## src/rtl/coe_buf_reader_pkg.sv

```systemverilog
`default_nettype none
// +---------------------------------------------------------------------------+
// | coe_buf_reader_pkg : shared widths, depth and FSM codes for the coefficient  |
// | buffer read engine.  Rev 1.0                                                 |
// +---------------------------------------------------------------------------+
package coe_buf_reader_pkg;

   localparam int PIXEL_WIDTH   = 8;
   localparam int COE_BUF_DEPTH = 192;
   localparam int COE_DATA_W    = PIXEL_WIDTH * 8;
   localparam int COE_ADDR_W    = 8;

   typedef logic [1:0] coe_rd_state_t;

   localparam logic [1:0] COE_RD_IDLE  = 2'd0;
   localparam logic [1:0] COE_RD_READ  = 2'd1;
   localparam logic [1:0] COE_RD_DRAIN = 2'd2;
   localparam logic [1:0] COE_RD_DONE  = 2'd3;

   // Words held in the FIFO or still coming out of the RAM once this edge retires.
   function automatic logic [2:0] coe_occupancy(input logic [1:0] cnt,
                                                input logic       inflight,
                                                input logic       pop);
      return {1'b0, cnt} + {2'b00, inflight} - {2'b00, pop};
   endfunction

endpackage

`default_nettype wire

```

## src/rtl/coe_buf_skid_fifo.sv

```systemverilog
`default_nettype none
// +---------------------------------------------------------------------------+
// | coe_buf_skid_fifo : 2-entry FIFO whose head is a register driving the      |
// | output directly; rst_n doubles as a synchronous flush.  Rev 1.0            |
// +---------------------------------------------------------------------------+
module coe_buf_skid_fifo
   import coe_buf_reader_pkg::*;
#(
   parameter int DATA_W = COE_DATA_W
) (
   input  logic              clk,
   input  logic              rst_n,
   input  logic              push_i,
   input  logic [DATA_W-1:0] data_i,
   input  logic              pop_i,
   output logic [1:0]        cnt_o,
   output logic [DATA_W-1:0] head_o
);

   logic [1:0]        cnt_q, cnt_d;
   logic [DATA_W-1:0] head_q, head_d;
   logic [DATA_W-1:0] tail_q, tail_d;
   logic              do_pop;

   assign do_pop = pop_i && (cnt_q != 2'd0);

   always_comb begin
      cnt_d  = cnt_q;
      head_d = head_q;
      tail_d = tail_q;
      case ({push_i, do_pop})
         2'b10: begin
            if (cnt_q == 2'd0) begin
               head_d = data_i;
               cnt_d  = 2'd1;
            end else if (cnt_q == 2'd1) begin
               tail_d = data_i;
               cnt_d  = 2'd2;
            end
         end
         2'b01: begin
            if (cnt_q == 2'd2) begin
               head_d = tail_q;
            end
            cnt_d = cnt_q - 2'd1;
         end
         2'b11: begin
            // Count is unchanged; the incoming word queues behind whatever remains.
            if (cnt_q == 2'd2) begin
               head_d = tail_q;
               tail_d = data_i;
            end else begin
               head_d = data_i;
            end
         end
         default: ;
      endcase
   end

   always_ff @(posedge clk) begin
      if (!rst_n) begin
         cnt_q  <= 2'd0;
         head_q <= '0;
         tail_q <= '0;
      end else begin
         cnt_q  <= cnt_d;
         head_q <= head_d;
         tail_q <= tail_d;
      end
   end

   assign cnt_o  = cnt_q;
   assign head_o = head_q;

endmodule

`default_nettype wire

```

## src/rtl/coe_buf_reader.sv

```systemverilog
`default_nettype none
// +---------------------------------------------------------------------------+
// | coe_buf_reader : streams len words from the coefficient RAM, wrapping at   |
// | DEPTH. Optional abort via COE_BUF_RD_ABORT_EN.  Rev 1.0                    |
// +---------------------------------------------------------------------------+
module coe_buf_reader
   import coe_buf_reader_pkg::*;
#(
   parameter int DATA_W = COE_DATA_W,
   parameter int ADDR_W = COE_ADDR_W,
   parameter int DEPTH  = COE_BUF_DEPTH
) (
   input  logic              clk,
   input  logic              rst_n,
   input  logic              start_i,
   input  logic [ADDR_W-1:0] base_addr_i,
   input  logic [ADDR_W-1:0] len_i,
   output logic              busy_o,
   output logic              done_o,
   output logic              ram_ce_o,
   output logic              ram_we_o,
   output logic [ADDR_W-1:0] ram_addr_o,
   input  logic [DATA_W-1:0] ram_data_i,
   output logic              val_o,
   output logic [DATA_W-1:0] data_o,
`ifdef COE_BUF_RD_ABORT_EN
   input  logic              abort_i,
`endif
   input  logic              rdy_i
);

   coe_rd_state_t     state_q, state_d;
   logic [ADDR_W-1:0] addr_q, addr_d;
   logic [ADDR_W-1:0] rem_q, rem_d;
   logic              inflight_q, inflight_d;
   logic              busy_q, busy_d;
   logic              done_q, done_d;

   logic [1:0]        fifo_cnt;
   logic [2:0]        occ;
   logic [ADDR_W-1:0] addr_inc;
   logic              pop;
   logic              issue;
   logic              abort_hit;
   logic              fifo_rst_n;

`ifdef COE_BUF_RD_ABORT_EN
   assign abort_hit = abort_i && ((state_q == COE_RD_READ) || (state_q == COE_RD_DRAIN));
`else
   assign abort_hit = 1'b0;
`endif

   assign val_o = (fifo_cnt != 2'd0);
   assign pop   = val_o && rdy_i;

   // Crediting the same-cycle pop keeps one word per clock under a steady rdy_i.
   assign occ   = coe_occupancy(fifo_cnt, inflight_q, pop);
   assign issue = (state_q == COE_RD_READ) && (rem_q != '0) && (occ < 3'd2) && !abort_hit;

   assign addr_inc = (addr_q == ADDR_W'(DEPTH - 1)) ? '0 : addr_q + 1'b1;

   always_comb begin
      state_d    = state_q;
      addr_d     = addr_q;
      rem_d      = rem_q;
      busy_d     = busy_q;
      done_d     = 1'b0;
      inflight_d = issue;
      case (state_q)
         COE_RD_IDLE: begin
            if (start_i) begin
               addr_d  = base_addr_i;
               rem_d   = len_i;
               busy_d  = 1'b1;
               state_d = (len_i == '0) ? COE_RD_DONE : COE_RD_READ;
            end
         end
         COE_RD_READ: begin
            if (issue) begin
               addr_d = addr_inc;
               rem_d  = rem_q - 1'b1;
               if (rem_q == ADDR_W'(1)) begin
                  state_d = COE_RD_DRAIN;
               end
            end
         end
         COE_RD_DRAIN: begin
            if (occ == 3'd0) begin
               state_d = COE_RD_DONE;
            end
         end
         COE_RD_DONE: begin
            done_d  = 1'b1;
            busy_d  = 1'b0;
            state_d = COE_RD_IDLE;
         end
         default: state_d = COE_RD_IDLE;
      endcase
      if (abort_hit) begin
         state_d    = COE_RD_IDLE;
         busy_d     = 1'b0;
         inflight_d = 1'b0;
      end
   end

   always_ff @(posedge clk) begin
      if (!rst_n) begin
         state_q    <= COE_RD_IDLE;
         addr_q     <= '0;
         rem_q      <= '0;
         inflight_q <= 1'b0;
         busy_q     <= 1'b0;
         done_q     <= 1'b0;
      end else begin
         state_q    <= state_d;
         addr_q     <= addr_d;
         rem_q      <= rem_d;
         inflight_q <= inflight_d;
         busy_q     <= busy_d;
         done_q     <= done_d;
      end
   end

   // An abort empties the FIFO on the same edge the FSM returns to IDLE.
   assign fifo_rst_n = rst_n && !abort_hit;

   coe_buf_skid_fifo #(
      .DATA_W (DATA_W)
   ) u_fifo (
      .clk    (clk),
      .rst_n  (fifo_rst_n),
      .push_i (inflight_q),
      .data_i (ram_data_i),
      .pop_i  (pop),
      .cnt_o  (fifo_cnt),
      .head_o (data_o)
   );

   assign busy_o     = busy_q;
   assign done_o     = done_q;
   assign ram_ce_o   = issue;
   assign ram_we_o   = 1'b0;
   assign ram_addr_o = addr_q;

endmodule

`default_nettype wire

```

## config.mk

```make
export PLATFORM = ihp-sg13g2
export DESIGN_NAME = coe_buf_reader
export DESIGN_NICKNAME = d
export VERILOG_FILES = /design/src/rtl/coe_buf_reader_pkg.sv /design/src/rtl/coe_buf_skid_fifo.sv /design/src/rtl/coe_buf_reader.sv
export SDC_FILE = /design/constraint.sdc
export NUM_CORES = 1
export LEC_CHECK = 0
export BUFFER_PORTS_ARGS = -buffer_cell sg13g2_buf_2
export CAP_MARGIN = 25
export CORE_MARGIN = 30
export CORE_UTILIZATION = 56
export DETAILED_ROUTE_END_ITERATION = 10
export GPL_ROUTABILITY_DRIVEN = 0
export MAX_ROUTING_LAYER = Metal4
export PLACE_DENSITY = 0.82
export SETUP_SLACK_MARGIN = 0.02
export SLEW_MARGIN = 5
export SYNTH_ARGS = -nofsm -noshare
export SYNTH_HDL_FRONTEND = slang
export SYNTH_HIERARCHICAL = 1
export SYNTH_SLANG_ARGS = --single-unit
export TNS_END_PERCENT = 1
```

## constraint.sdc

```tcl
create_clock -name clk -period 1.4 [get_ports clk]
set_clock_uncertainty 0.1 [all_clocks]
set_input_delay 0.07 -clock clk [delete_from_list [all_inputs] [get_ports clk]]
set_output_delay 0.07 -clock clk [all_outputs]
set_load 0.02 [all_outputs]
```

Word-level counts from Yosys, hierarchy flattened
Cells that the tools add are included.
{"block": "totals", "word_cells": 84, "register_bits": 151, "input_bits": 84}
{"block": "classes", "add_sub_neg": 5, "mux": 27, "n_eq_ne": 21, "n_reduce_logical": 21, "n_lt_le_gt_ge": 1}
{"operator": "$mux W64", "count": 6}
{"operator": "$pmux W64 S3", "count": 1}
{"operator": "$pmux W64 S2", "count": 1}
{"operator": "$mux W8", "count": 5}
{"operator": "$pmux W8 S2", "count": 2}
{"operator": "$mux W2", "count": 7}
{"operator": "$ne A2 B1 Y1 const B", "count": 6}
{"operator": "$eq A2 B2 Y1 const B", "count": 5}
{"operator": "$reduce_bool A2 Y1", "count": 5}
{"operator": "$add A8 B1 Y8 const B", "count": 1}
{"operator": "$eq A8 B1 Y1 const B", "count": 1}
{"operator": "$eq A8 B8 Y1 const B", "count": 1}
{"operator": "$logic_not A8 Y1", "count": 1}
{"operator": "$ne A2 B2 Y1 const B", "count": 4}
{"operator": "$pmux W2 S4", "count": 1}
{"operator": "$reduce_and A4 Y1", "count": 2}
{"operator": "$reduce_bool A8 Y1", "count": 1}
{"operator": "$sub A8 B1 Y8 const B", "count": 1}
{"operator": "$eq A2 B1 Y1 const B", "count": 3}
{"operator": "$reduce_and A3 Y1", "count": 2}
{"operator": "$logic_and A1 B1 Y1", "count": 4}
{"operator": "$logic_not A2 Y1", "count": 2}
{"operator": "$pmux W2 S2", "count": 1}
{"operator": "$reduce_and A2 Y1", "count": 2}
{"operator": "9 further kinds", "count": 10}

Depth between registers and ports, before layout
Gate-level depths: netlist of the first run.
{"block": "depth", "word_depth": 7, "depth_mapped": 11, "ltp_nobuf": 7}

Modules after synthesis
The synthesis of the first run kept the hierarchy.
{"module": "coe_buf_skid_fifo", "instances": 1, "seq_area_each_um2": 6368.5, "cells_per_inst": 682, "area_per_inst_um2": 11837.1}
{"module": "coe_buf_reader", "instances": 1, "seq_area_each_um2": 1028.8, "cells_per_inst": 190, "area_per_inst_um2": 2621.7}

Worst setup path before layout of the first run
Ideal clock, no wire load.
{"block": "synth_path", "path_type": "reg2reg", "from": "register u_fifo.cnt_q[1], in the netlist u_fifo/cnt_o[1]", "to": "register u_fifo.head_q[8], in the netlist u_fifo/head_o[8]", "required_time_ns": 1.177, "path_buffers": 4, "setup_ns": 0.123, "stages_incl_launch_ff": 12, "setup_slack_ns": 0.022, "period_less_slack_ns": 1.378, "arrival_ns": 1.156, "path_cell_list": "dfrbpq_1 > or2_1 > nand2_1 > inv_1 > buf_8 > mux2_1 > a21o_1 > buf_4 > buf_16 > buf_16 > o21ai_1 > a21oi_1"}
{"block": "synth_between", "elab_chain_cells": 6, "word_cells_on_any_way": 14, "cone_classes": "6 x eq/ne; 2 x mux; 6 x reduce/logical"}
{"item": "start: declaration", "line": "coe_buf_skid_fifo.sv:20", "source": "logic [1:0] cnt_q, cnt_d;"}
{"item": "start signal: assignment", "line": "coe_buf_skid_fifo.sv:66", "source": "cnt_q <= cnt_d;"}
{"item": "$reduce_bool A2 Y1 (*)", "line": "coe_buf_reader.sv:53", "source": "assign val_o = (fifo_cnt != 2'd0);"}
{"item": "net val_o", "line": "coe_buf_reader.sv:24", "source": "output logic val_o,"}
{"item": "$logic_and A1 B1 Y1 (*)", "line": "coe_buf_reader.sv:54", "source": "assign pop = val_o && rdy_i;"}
{"item": "net pop", "line": "coe_buf_reader.sv:42", "source": "logic pop;"}
{"item": "$logic_and A1 B1 Y1 (*)", "line": "coe_buf_skid_fifo.sv:25", "source": "assign do_pop = pop_i && (cnt_q != 2'd0);"}
{"item": "$eq A2 B1 Y1 or $eq A2 B2 Y1 (tied branches)", "line": "coe_buf_skid_fifo.sv:31", "source": "case ({push_i, do_pop})"}
{"item": "$ne A2 B1 Y1 (no line) or $reduce_bool A3 Y1 (tied branches)"}
{"item": "$reduce_and A3 Y1 (no line)"}
{"item": "end signal: assignment", "line": "coe_buf_skid_fifo.sv:63", "source": "head_q <= '0;"}
{"item": "end signal: assignment", "line": "coe_buf_skid_fifo.sv:67", "source": "head_q <= head_d;"}
{"item": "end: declaration", "line": "coe_buf_skid_fifo.sv:21", "source": "logic [DATA_W-1:0] head_q, head_d;"}
The timed path passes the listed nets; every way through them passes the cells marked *.
A chain may end at the register's enable or synchronous reset.

Final worst setup path of the first run
{"block": "layout_path", "from": "register u_fifo.cnt_q[0], in the netlist u_fifo/cnt_o[0]", "to": "register u_fifo.tail_q[11]"}
{"block": "layout_between", "elab_chain_cells": 6, "word_cells_on_any_way": 14, "cone_classes": "7 x eq/ne; 1 x mux; 6 x reduce/logical"}
{"item": "$reduce_bool A2 Y1 (*)", "line": "coe_buf_reader.sv:53"}
{"item": "$logic_and A1 B1 Y1 (*)", "line": "coe_buf_reader.sv:54"}
{"item": "net pop", "line": "coe_buf_reader.sv:42"}
{"item": "$logic_and A1 B1 Y1 (*)", "line": "coe_buf_skid_fifo.sv:25"}
{"item": "$eq A2 B2 Y1", "line": "coe_buf_skid_fifo.sv:31"}
{"item": "$ne A2 B1 Y1 (no line), or another cell as far along"}
{"item": "$reduce_and A4 Y1 (no line)"}
{"item": "end signal: assignment", "line": "coe_buf_skid_fifo.sv:68", "source": "tail_q <= tail_d;"}
{"item": "end: declaration", "line": "coe_buf_skid_fifo.sv:22", "source": "logic [DATA_W-1:0] tail_q, tail_d;"}
Marked as above.

==> results of run 1 <==
how the worst max path moves through the flow:
stage	start	to	slack (ns)	cells past startpoint
2_1_floorplan	u_fifo/cnt_o[1]	u_fifo/head_o[8]	0.02	11
6_report	u_fifo/cnt_o[0]	u_fifo/tail_q[11]	-0.02	9
3_5_place_dp	u_fifo/cnt_o[1]	u_fifo/head_o[6]	-0.09	10
3_3_place_gp	u_fifo/cnt_o[1]	u_fifo/head_o[19]	-0.004	10
5_1_grt	u_fifo/cnt_o[0]	u_fifo/tail_q[16]	-0.09	10
4_1_cts	u_fifo/cnt_o[1]	u_fifo/tail_q[61]	0.003	9
worst register-to-register path: stages, from the launching register on:
cell	delay, ns
dfrbpq_2	0.18
or2_1	0.13
nand2_2	0.05
inv_4	0.03
nand2b_2	0.10
o21ai_1	0.17
buf_2	0.17
buf_2	0.12
nand3_1	0.12
a21oi_2	0.10
where the power goes:
part           switching, mW  total (mW)  internal (mW)
registers              0.274        6.94           6.66
clock network           1.53        4.93           3.41
logic                   1.95        3.40           1.45
total                   3.75        15.3           11.5
metal layers:
| metal | track usage, % | part of all wire (%) |
|---|---|---|
| Metal3 | 14.65 | 40 |
| Metal2 | 26.87 | 54 |
| Metal4 | 0.2064 | 5.4 |
| Metal5 | - | 0 |
repair_timing:
action | 4_1_cts | 5_1_grt
hold endpoints to repair | 145 | 0
setup endpoints to repair | 96 | 138
setup buffers | 10 | 10
cloned | 0 | 0
hold buffers | 82 | 0
pin swaps | 6 | 33
gates resized for setup | 25 | 54
sequential cells by signal (all words and copies together), names as in the netlist:
signal / flops
busy_o: 1
done_o: 1
inflight_q: 1
ram_addr_o: 8
rem_q: 8
state_q: 2
u_fifo/cnt_o: 2
u_fifo/head_o: 64
u_fifo/tail_q: 64
cells by family after synthesis:
group / share of synthesized area, %
AOI/OAI and AO/OA: 25.15
DFF: 51.16
buffers and inverters: 9.788
other: 0.1506
muxes: 0.5019
and+or+nand+nor: 13.25
layout by cell type (no fill, tap or decap), types with 3 or more instances in the layout:
cell type,synthesis,layout
nor2b_1,3,3
nand2_1,78,76
inv_1,15,22
tiehi,2,151
or2_2,6,6
dfrbpq_1,151,148
buf_16,6,18
a21o_1,7,7
buf_1,27,91
a21oi_2,2,11
mux2_1,4,4
buf_8,18,56
dlygate4sd3_1,0,82
nand2b_1,5,5
buf_4,23,17
dfrbpq_2,0,3
o21ai_1,158,158
a21oi_1,223,214
nand3_1,70,70
nor2_1,15,15
nor4_1,10,10
and2_1,9,9
nand4_1,3,3
nor3_1,5,5
buf_2,11,201
a22oi_1,3,3
cell type report:
class	instances	area share, %
clock buffers	49	7.323
flip-flops and latches	151	36.04
tie cells	152	5.371
clock inverters	9	0.2385
multi-input cells	617	27.66
inverters	16	0.4682
repair buffers	416	22.90
==> impl_metrics.ini, run 1 <==
[worst_setup_path]
required_ns = 1.54
cpPeakStageDelay_ns = 0.18
crit_buf_inv = 3
critPathCaptureType = flip-flop
cp_common_cell = buf_2
cp_slowest_cell = dfrbpq_2
start_kind = flip-flop
r2r_start = u_fifo/cnt_o[0]
r2r_cells = 9
crit_fanout = 6
cp.arrival_ns = 1.56
rr_endpoint = u_fifo/tail_q[11]
r2r_setup_slack_ns = -0.02
criticalPathCategory = flip-flop to flip-flop
crit_chain = or2_1 > nand2_2 > inv_4 > nand2b_2 > o21ai_1 > buf_2 > buf_2 > nand3_1 > a21oi_2
cp_top_family = simple AND/OR/NAND/NOR gates

[sta]
max_slew_margin_pct = 90.06
slew_violations = 0
worst_pin_slew_ns = 0.2492
drv_fanout = 1
holdWs_ns = 0.05300
setup_ws_ns = -0.01715
grt_setup_unrepaired = true
max_freq_ghz = 0.7056
finalCriticalPeriod_ns = 1.417
setup_viol = 6
hold_viol = 0
finalSetupTns_ns = -0.06750
finalCritPeriodShare_pct = 101.2

[yosys]
yosys.area.top_type = dfrbpq_1
yosysMostFrequentCell = a21oi_1
seq_area_frac_synth_pct = 51.16
syn_inst = 872
synthTopCellsByCount = a21oi_1, o21ai_1, dfrbpq_1, nand2_1, nand3_1
synth_top_cell_area_share_pct = 51.16
syn_area_sq_um = 14460
synth_area_leaders = dfrbpq_1, a21oi_1, o21ai_1
ys_warn_count = 4
synth_ff_type = dfrbpq_1
synth-seq-cells = 151
postSynthAreaPerCell_sq_um = 16.58
synth_cell_types = 37

[final_layout]
drive_above_1_share_pct = 22.91
area_growth_pct = 42.05
multi_input_area_sq_um = 5681
fin_nets = 1487
diodes = 0
fin_cells = 1410
final_area_sq_um = 20540
final_core_util_pct = 80.70
fill_cells = 942
seq_area_sq_um = 7403

[drt]
drc_errors = 0
vias_per_cell = 5.955
wl_metal2_um = 20600
ant_nets = 0
routed-wl-metal3_um = 15360
metal4_length_um = 2036
wl_um = 37990
routedWlPerCell_um = 26.95
num_vias = 8397
dr.first_iter.drc_count = 605
firstDrtPassIters = 4

[global_routing]
grt_start_max_net_pins = 17
grt_overflow = 0
antenna_found_initial = 0
grt_pass1_vias = 8165
grt_pass1_wl_um = 56970
track_usage_pct = 13.97

[floorplan]
die_w_um = 220.7
initial_utilization_pct = 56.81
dieArea_sq_um = 48700
tap_cells = 0
dieHeight_um = 220.7
num_rows = 42
num_io_pins = 161
fp.coreArea_sq_um = 25450

[placed_design]
place_ws_ns = -0.08648
hpwl_um = 26530
placed_cells = 1250
portBuffers = 159
post_dp_cell_area_sq_um = 17090

[clock_tree]
cts.sinks = 151
cts_tree = done
cts_made_buffers = 49
cts_max_level = 5
clockRootBuffer = buf_8
path_clk_slew_ns = 0.03
clock_latency_ns = 0.37
clockBufferDepth = 3

[flow_run]
drv_cap = 0

[hold_path]
hold_start = start_i
hold-path-endpoint = ram_addr_o[0]
min_path_type = primary input to flip-flop
hold_depth = 5

[run_status]
violations = max-fanout violations, negative setup slack
outcome = finished, violations left

[power_and_ir_drop]
power_density_nw_per_um2 = 743.3
p_total_mw = 15.27
total_leakage_power_nw = 497.3
ir_worst_vdd_uv = 15550
Power figures use the tool's default switching activity.
==> run 2: changes to the inputs <==
--- a/config.mk
+++ b/config.mk
@@ -19,4 +19,3 @@
 export SYNTH_HDL_FRONTEND = slang
 export SYNTH_HIERARCHICAL = 1
 export SYNTH_SLANG_ARGS = --single-unit
-export TNS_END_PERCENT = 1
==> impl_metrics.ini, run 2 (synthesized netlist as in run 1, its figures left out) <==
[clock_tree]
clockBufferDepth = 3
cts_max_level = 5
cts_tree = done
cts.sinks = 151
cts_made_buffers = 49
clockRootBuffer = buf_8
clock_latency_ns = 0.37
path_clk_slew_ns = 0.03

[power_and_ir_drop]
p_total_mw = 15.66
total_leakage_power_nw = 479.8
ir_worst_vdd_uv = 15270
power_density_nw_per_um2 = 738.8

[drt]
vias_per_cell = 6.006
wl_metal2_um = 21390
routed-wl-metal3_um = 15760
ant_nets = 0
wl_um = 39210
drc_errors = 0
routedWlPerCell_um = 27.55
firstDrtPassIters = 5
num_vias = 8547
metal4_length_um = 2061
dr.first_iter.drc_count = 753

[worst_setup_path]
r2r_start = u_fifo/cnt_o[1]
cp_common_cell = buf_16
crit_chain = or2_1 > nand2_2 > inv_4 > nand2b_2 > buf_2 > mux2_2 > buf_16 > buf_16 > o21ai_1 > a21oi_1
critPathCaptureType = flip-flop
cpPeakStageDelay_ns = 0.19
required_ns = 1.54
start_kind = flip-flop
crit_fanout = 8
criticalPathCategory = flip-flop to flip-flop
crit_start = u_fifo/cnt_o[1]
cp_slowest_cell = dfrbpq_2
cp.arrival_ns = 1.59

[sta]
grt_setup_unrepaired = true
setup_viol = 13
slew_violations = 0
setup_ws_ns = -0.04910
hold_viol = 0
finalCriticalPeriod_ns = 1.449
worst_pin_slew_ns = 0.2520
max_slew_margin_pct = 89.95
max_freq_ghz = 0.6901
drv_fanout = 1
finalCritPeriodShare_pct = 103.5

[final_layout]
drive_above_1_share_pct = 23.61
final_common_cell = a21oi_1
seq_area_sq_um = 7405
mostFrequentLayoutCells = a21oi_1, buf_2, o21ai_1, tiehi, dfrbpq_1
fin_cells = 1423
area_growth_pct = 46.62
multi_input_area_sq_um = 5714
fill_cells = 862
fin_nets = 1500
diodes = 0

[floorplan]
fp.coreArea_sq_um = 25450
dieArea_sq_um = 48700
tap_cells = 0
num_rows = 42
die_w_um = 220.7
num_io_pins = 161
initial_utilization_pct = 56.81
dieHeight_um = 220.7

[global_routing]
grt_start_max_net_pins = 17
grt_overflow = 0
grt_pass1_vias = 8181
grt_pass1_wl_um = 57020
antenna_found_initial = 0
track_usage_pct = 13.97

[placed_design]
placed_cells = 1250
hpwl_um = 26530
portBuffers = 159

[hold_path]
min_path_type = primary input to flip-flop
hold_start = start_i

[flow_run]
drv_cap = 0

[run_status]
violations = max-fanout violations, negative setup slack
outcome = finished, violations left
-- run 2: power by group --
group / internal, mW / total (mW) / switching [mW]
Clock: 3.40 / 4.94 / 1.53
Combinational: 1.74 / 3.79 / 2.05
Sequential: 6.66 / 6.94 / 0.274
Total: 11.8 / 15.7 / 3.85
-- run 2: per-layer routing --
metal	vias up	track usage, %	share of wire, %
Metal3	381	14.62	40
Metal2	4000	26.76	55
Metal4	0	0.3410	5.3
Metal5	-	-	0
Metal1	4166	-	-
-- run 2: area by class of cell --
type	instances	share of cell area, %
tie	152	5.204
sequential	151	34.93
multi-input combinational	617	26.95
timing repair buffer	429	25.14
clock buffer	49	7.095
clock inverter	9	0.2311
inverter	16	0.4536
-- run 2: final timing paths --
path                       endpoint  slack, ns  depth (start not counted)
setup / recovery  u_fifo/tail_q[10]      -0.05                         10
hold / removal        ram_addr_o[0]       0.05                          5
setup reg to reg  u_fifo/tail_q[10]      -0.05                         10
hold reg to reg    u_fifo/tail_q[7]       0.21                          2
-- run 2: metrics by stage --
| stage | TNS, ns | setup slack [ns] | utilization, % | hold WS [ns] | cell area [sq um] |
|---|---|---|---|---|---|
| 2_1_floorplan | 0 | 0.02152 | - | 0.07169 | 15540 |
| 3_3_place_gp | -0.005615 | -0.004081 | 67.09 | 0.1462 | 17080 |
| 3_5_place_dp | -1.691 | -0.08648 | 67.15 | 0.1496 | 17090 |
| 4_1_cts | 0 | 0.002816 | 79.38 | 0.01420 | 20210 |
| 5_1_grt | -3.086 | -0.1066 | 83.29 | 0.03507 | 21200 |
| 6_report | -0.2435 | -0.04910 | 83.29 | 0.05178 | 21200 |
-- run 2: critical path, delay by kind of cell, from the launching register on --
kind                   cells  cell delay (ns)
DFF                        1             0.19
muxes                      1             0.19
and+or+nand+nor            3             0.28
buffers and inverters      4             0.32
AOI/OAI and AO/OA          2             0.23
-- run 2: repair_timing --
| item | 4_1_cts | 5_1_grt |
|---|---|---|
| gates cloned | 0 | 0 |
| endpoints found under the setup margin | 96 | 139 |
| setup buffers | 11 | 22 |
| hold buffers | 82 | 1 |
| resized for setup | 30 | 97 |
| hold endpoints to repair | 145 | 1 |
| pin swaps | 10 | 95 |
==> run 3: changes to the inputs <==
--- a/config.mk
+++ b/config.mk
@@ -9,11 +9,13 @@
 export CAP_MARGIN = 25
 export CORE_MARGIN = 30
 export CORE_UTILIZATION = 56
+export CTS_BUF_LIST = sg13g2_buf_16
 export DETAILED_ROUTE_END_ITERATION = 10
 export GPL_ROUTABILITY_DRIVEN = 0
 export MAX_ROUTING_LAYER = Metal4
 export PLACE_DENSITY = 0.82
 export SETUP_SLACK_MARGIN = 0.02
+export SKIP_CTS_REPAIR_TIMING = 1
 export SLEW_MARGIN = 5
 export SYNTH_ARGS = -nofsm -noshare
 export SYNTH_HDL_FRONTEND = slang
==> impl_metrics.ini, run 3 (synthesized netlist as in run 1, its figures left out) <==
[run_status]
outcome = finished, violations left
violations = max-fanout violations, negative setup slack

[drt]
routedWlPerCell_um = 29.53
ant_nets = 0
wl_um = 41560
firstDrtPassIters = 4
drc_errors = 0
vias_per_cell = 6.269
dr.first_iter.drc_count = 768
num_vias = 8821

[clock_tree]
path_clk_slew_ns = 0.02
clock_latency_ns = 0.29
clockBufferDepth = 3
cts_made_buffers = 49
cts_max_level = 5
cts.sinks = 151
cts_tree = done
clockRootBuffer = buf_16

[placed_design]
hpwl_um = 26530
portBuffers = 159
post_dp_cell_area_sq_um = 17090
placed_cells = 1250

[worst_setup_path]
crit_fanout = 8
critPathCaptureType = flip-flop
required_ns = 1.45
cp.arrival_ns = 1.48
start_kind = flip-flop
criticalPathCategory = flip-flop to flip-flop

[floorplan]
fp.coreArea_sq_um = 25450
initial_utilization_pct = 56.81
num_io_pins = 161
num_rows = 42
dieArea_sq_um = 48700
tap_cells = 0
die_w_um = 220.7
dieHeight_um = 220.7

[sta]
max_freq_ghz = 0.7037
setup_viol = 4
finalCriticalPeriod_ns = 1.421
hold_viol = 0
worst_pin_slew_ns = 0.2279
grt_setup_unrepaired = true
setup_ws_ns = -0.02115
finalCritPeriodShare_pct = 101.5
drv_fanout = 1
max_slew_margin_pct = 90.91
slew_violations = 0

[global_routing]
grt_pass1_wl_um = 54030
grt_start_max_net_pins = 17
grt_pass1_vias = 7727
grtUsagemetal2_pct = 25.03
grt_util_metal3_pct = 14.16
busiest_layer = Metal2
grt_overflow = 0
track_usage_pct = 13.28
grtUsagemetal4_pct = 0.4038
antenna_found_initial = 0

[power_and_ir_drop]
seqPwrFrac_pct = 39.6
ir_worst_vdd_uv = 10380
p_sw_share_pct = 23.84
p_int_mw = 13.39
comb_power_share_pct = 21.0
netSwitchingPower_mw = 4.191
total_leakage_power_nw = 476.0
p_total_mw = 17.58
power_density_nw_per_um2 = 811.4
clockPowerShare_pct = 39.5

[final_layout]
area_growth_pct = 49.87
fin_nets = 1484
final_area_sq_um = 21670
drive_above_1_share_pct = 24.45
diodes = 0
fin_cells = 1407
mostFrequentLayoutCells = a21oi_1, buf_2, o21ai_1, tiehi, dfrbpq_1

[flow_run]
drv_cap = 0

[hold_path]
min_path_type = primary input to flip-flop
==> run 3: worst paths after layout <==
path                                         from  slack [ns]  cells past startpoint           endpoint
worst max-delay path              u_fifo/cnt_o[0]       -0.02                     10  u_fifo/tail_q[63]
worst max register to register    u_fifo/cnt_o[0]       -0.02                     10  u_fifo/tail_q[63]
worst min register to register  u_fifo/tail_q[12]        0.21                      2  u_fifo/tail_q[12]
worst min-delay path                     len_i[2]       0.004                      4           rem_q[2]
==> run 3: critical path: stages (launching register included) <==
cell	delay (ns)
dfrbpq_1	0.17
or2_1	0.13
nand2_2	0.05
inv_4	0.03
nand2b_2	0.11
o21ai_1	0.13
buf_2	0.12
buf_8	0.09
buf_2	0.12
nand3_1	0.14
a21oi_1	0.10
==> run 3: layout make-up <==
type,instances,area (sq um)
multi-input cells,617,5764
repair buffers,413,5035
tie cells,152,1103
fillers,780,3783
flip-flops and latches,151,7399
clock buffers,49,2223
clock inverters,9,48.99
inverters,16,96.16
==> run 3: power by group through the flow <==
stage	clock network, mW	registers, mW	logic, mW
floorplan	0	7.18	1.80
global placement	0	6.96	2.90
detailed placement	0	6.97	2.96
CTS	6.93	6.94	3.01
global route	7.18	7.00	3.94
finish	6.94	6.95	3.69
==> run 3: through the flow <==
| step | setup slack [ns] | hold WS, ns | setup TNS (ns) | util, % |
|---|---|---|---|---|
| floorplan | 0.02152 | 0.07169 | 0 | - |
| global placement | -0.004081 | 0.1462 | -0.005615 | 67.09 |
| detailed placement | -0.08648 | 0.1496 | -1.691 | 67.15 |
| CTS | -0.1683 | -0.1712 | -3.586 | 76.08 |
| global route | -0.1089 | -0.001077 | -2.448 | 85.14 |
| finish | -0.02115 | 0.004011 | -0.03419 | 85.14 |
==> run 3: per-layer routing <==
layer	share of wire [%]	routed length, um	up-vias
Metal3	39	16170	545
Metal5	0	0	-
Metal4	7.9	3266	0
Metal2	53	22120	4144
Metal1	-	-	4132
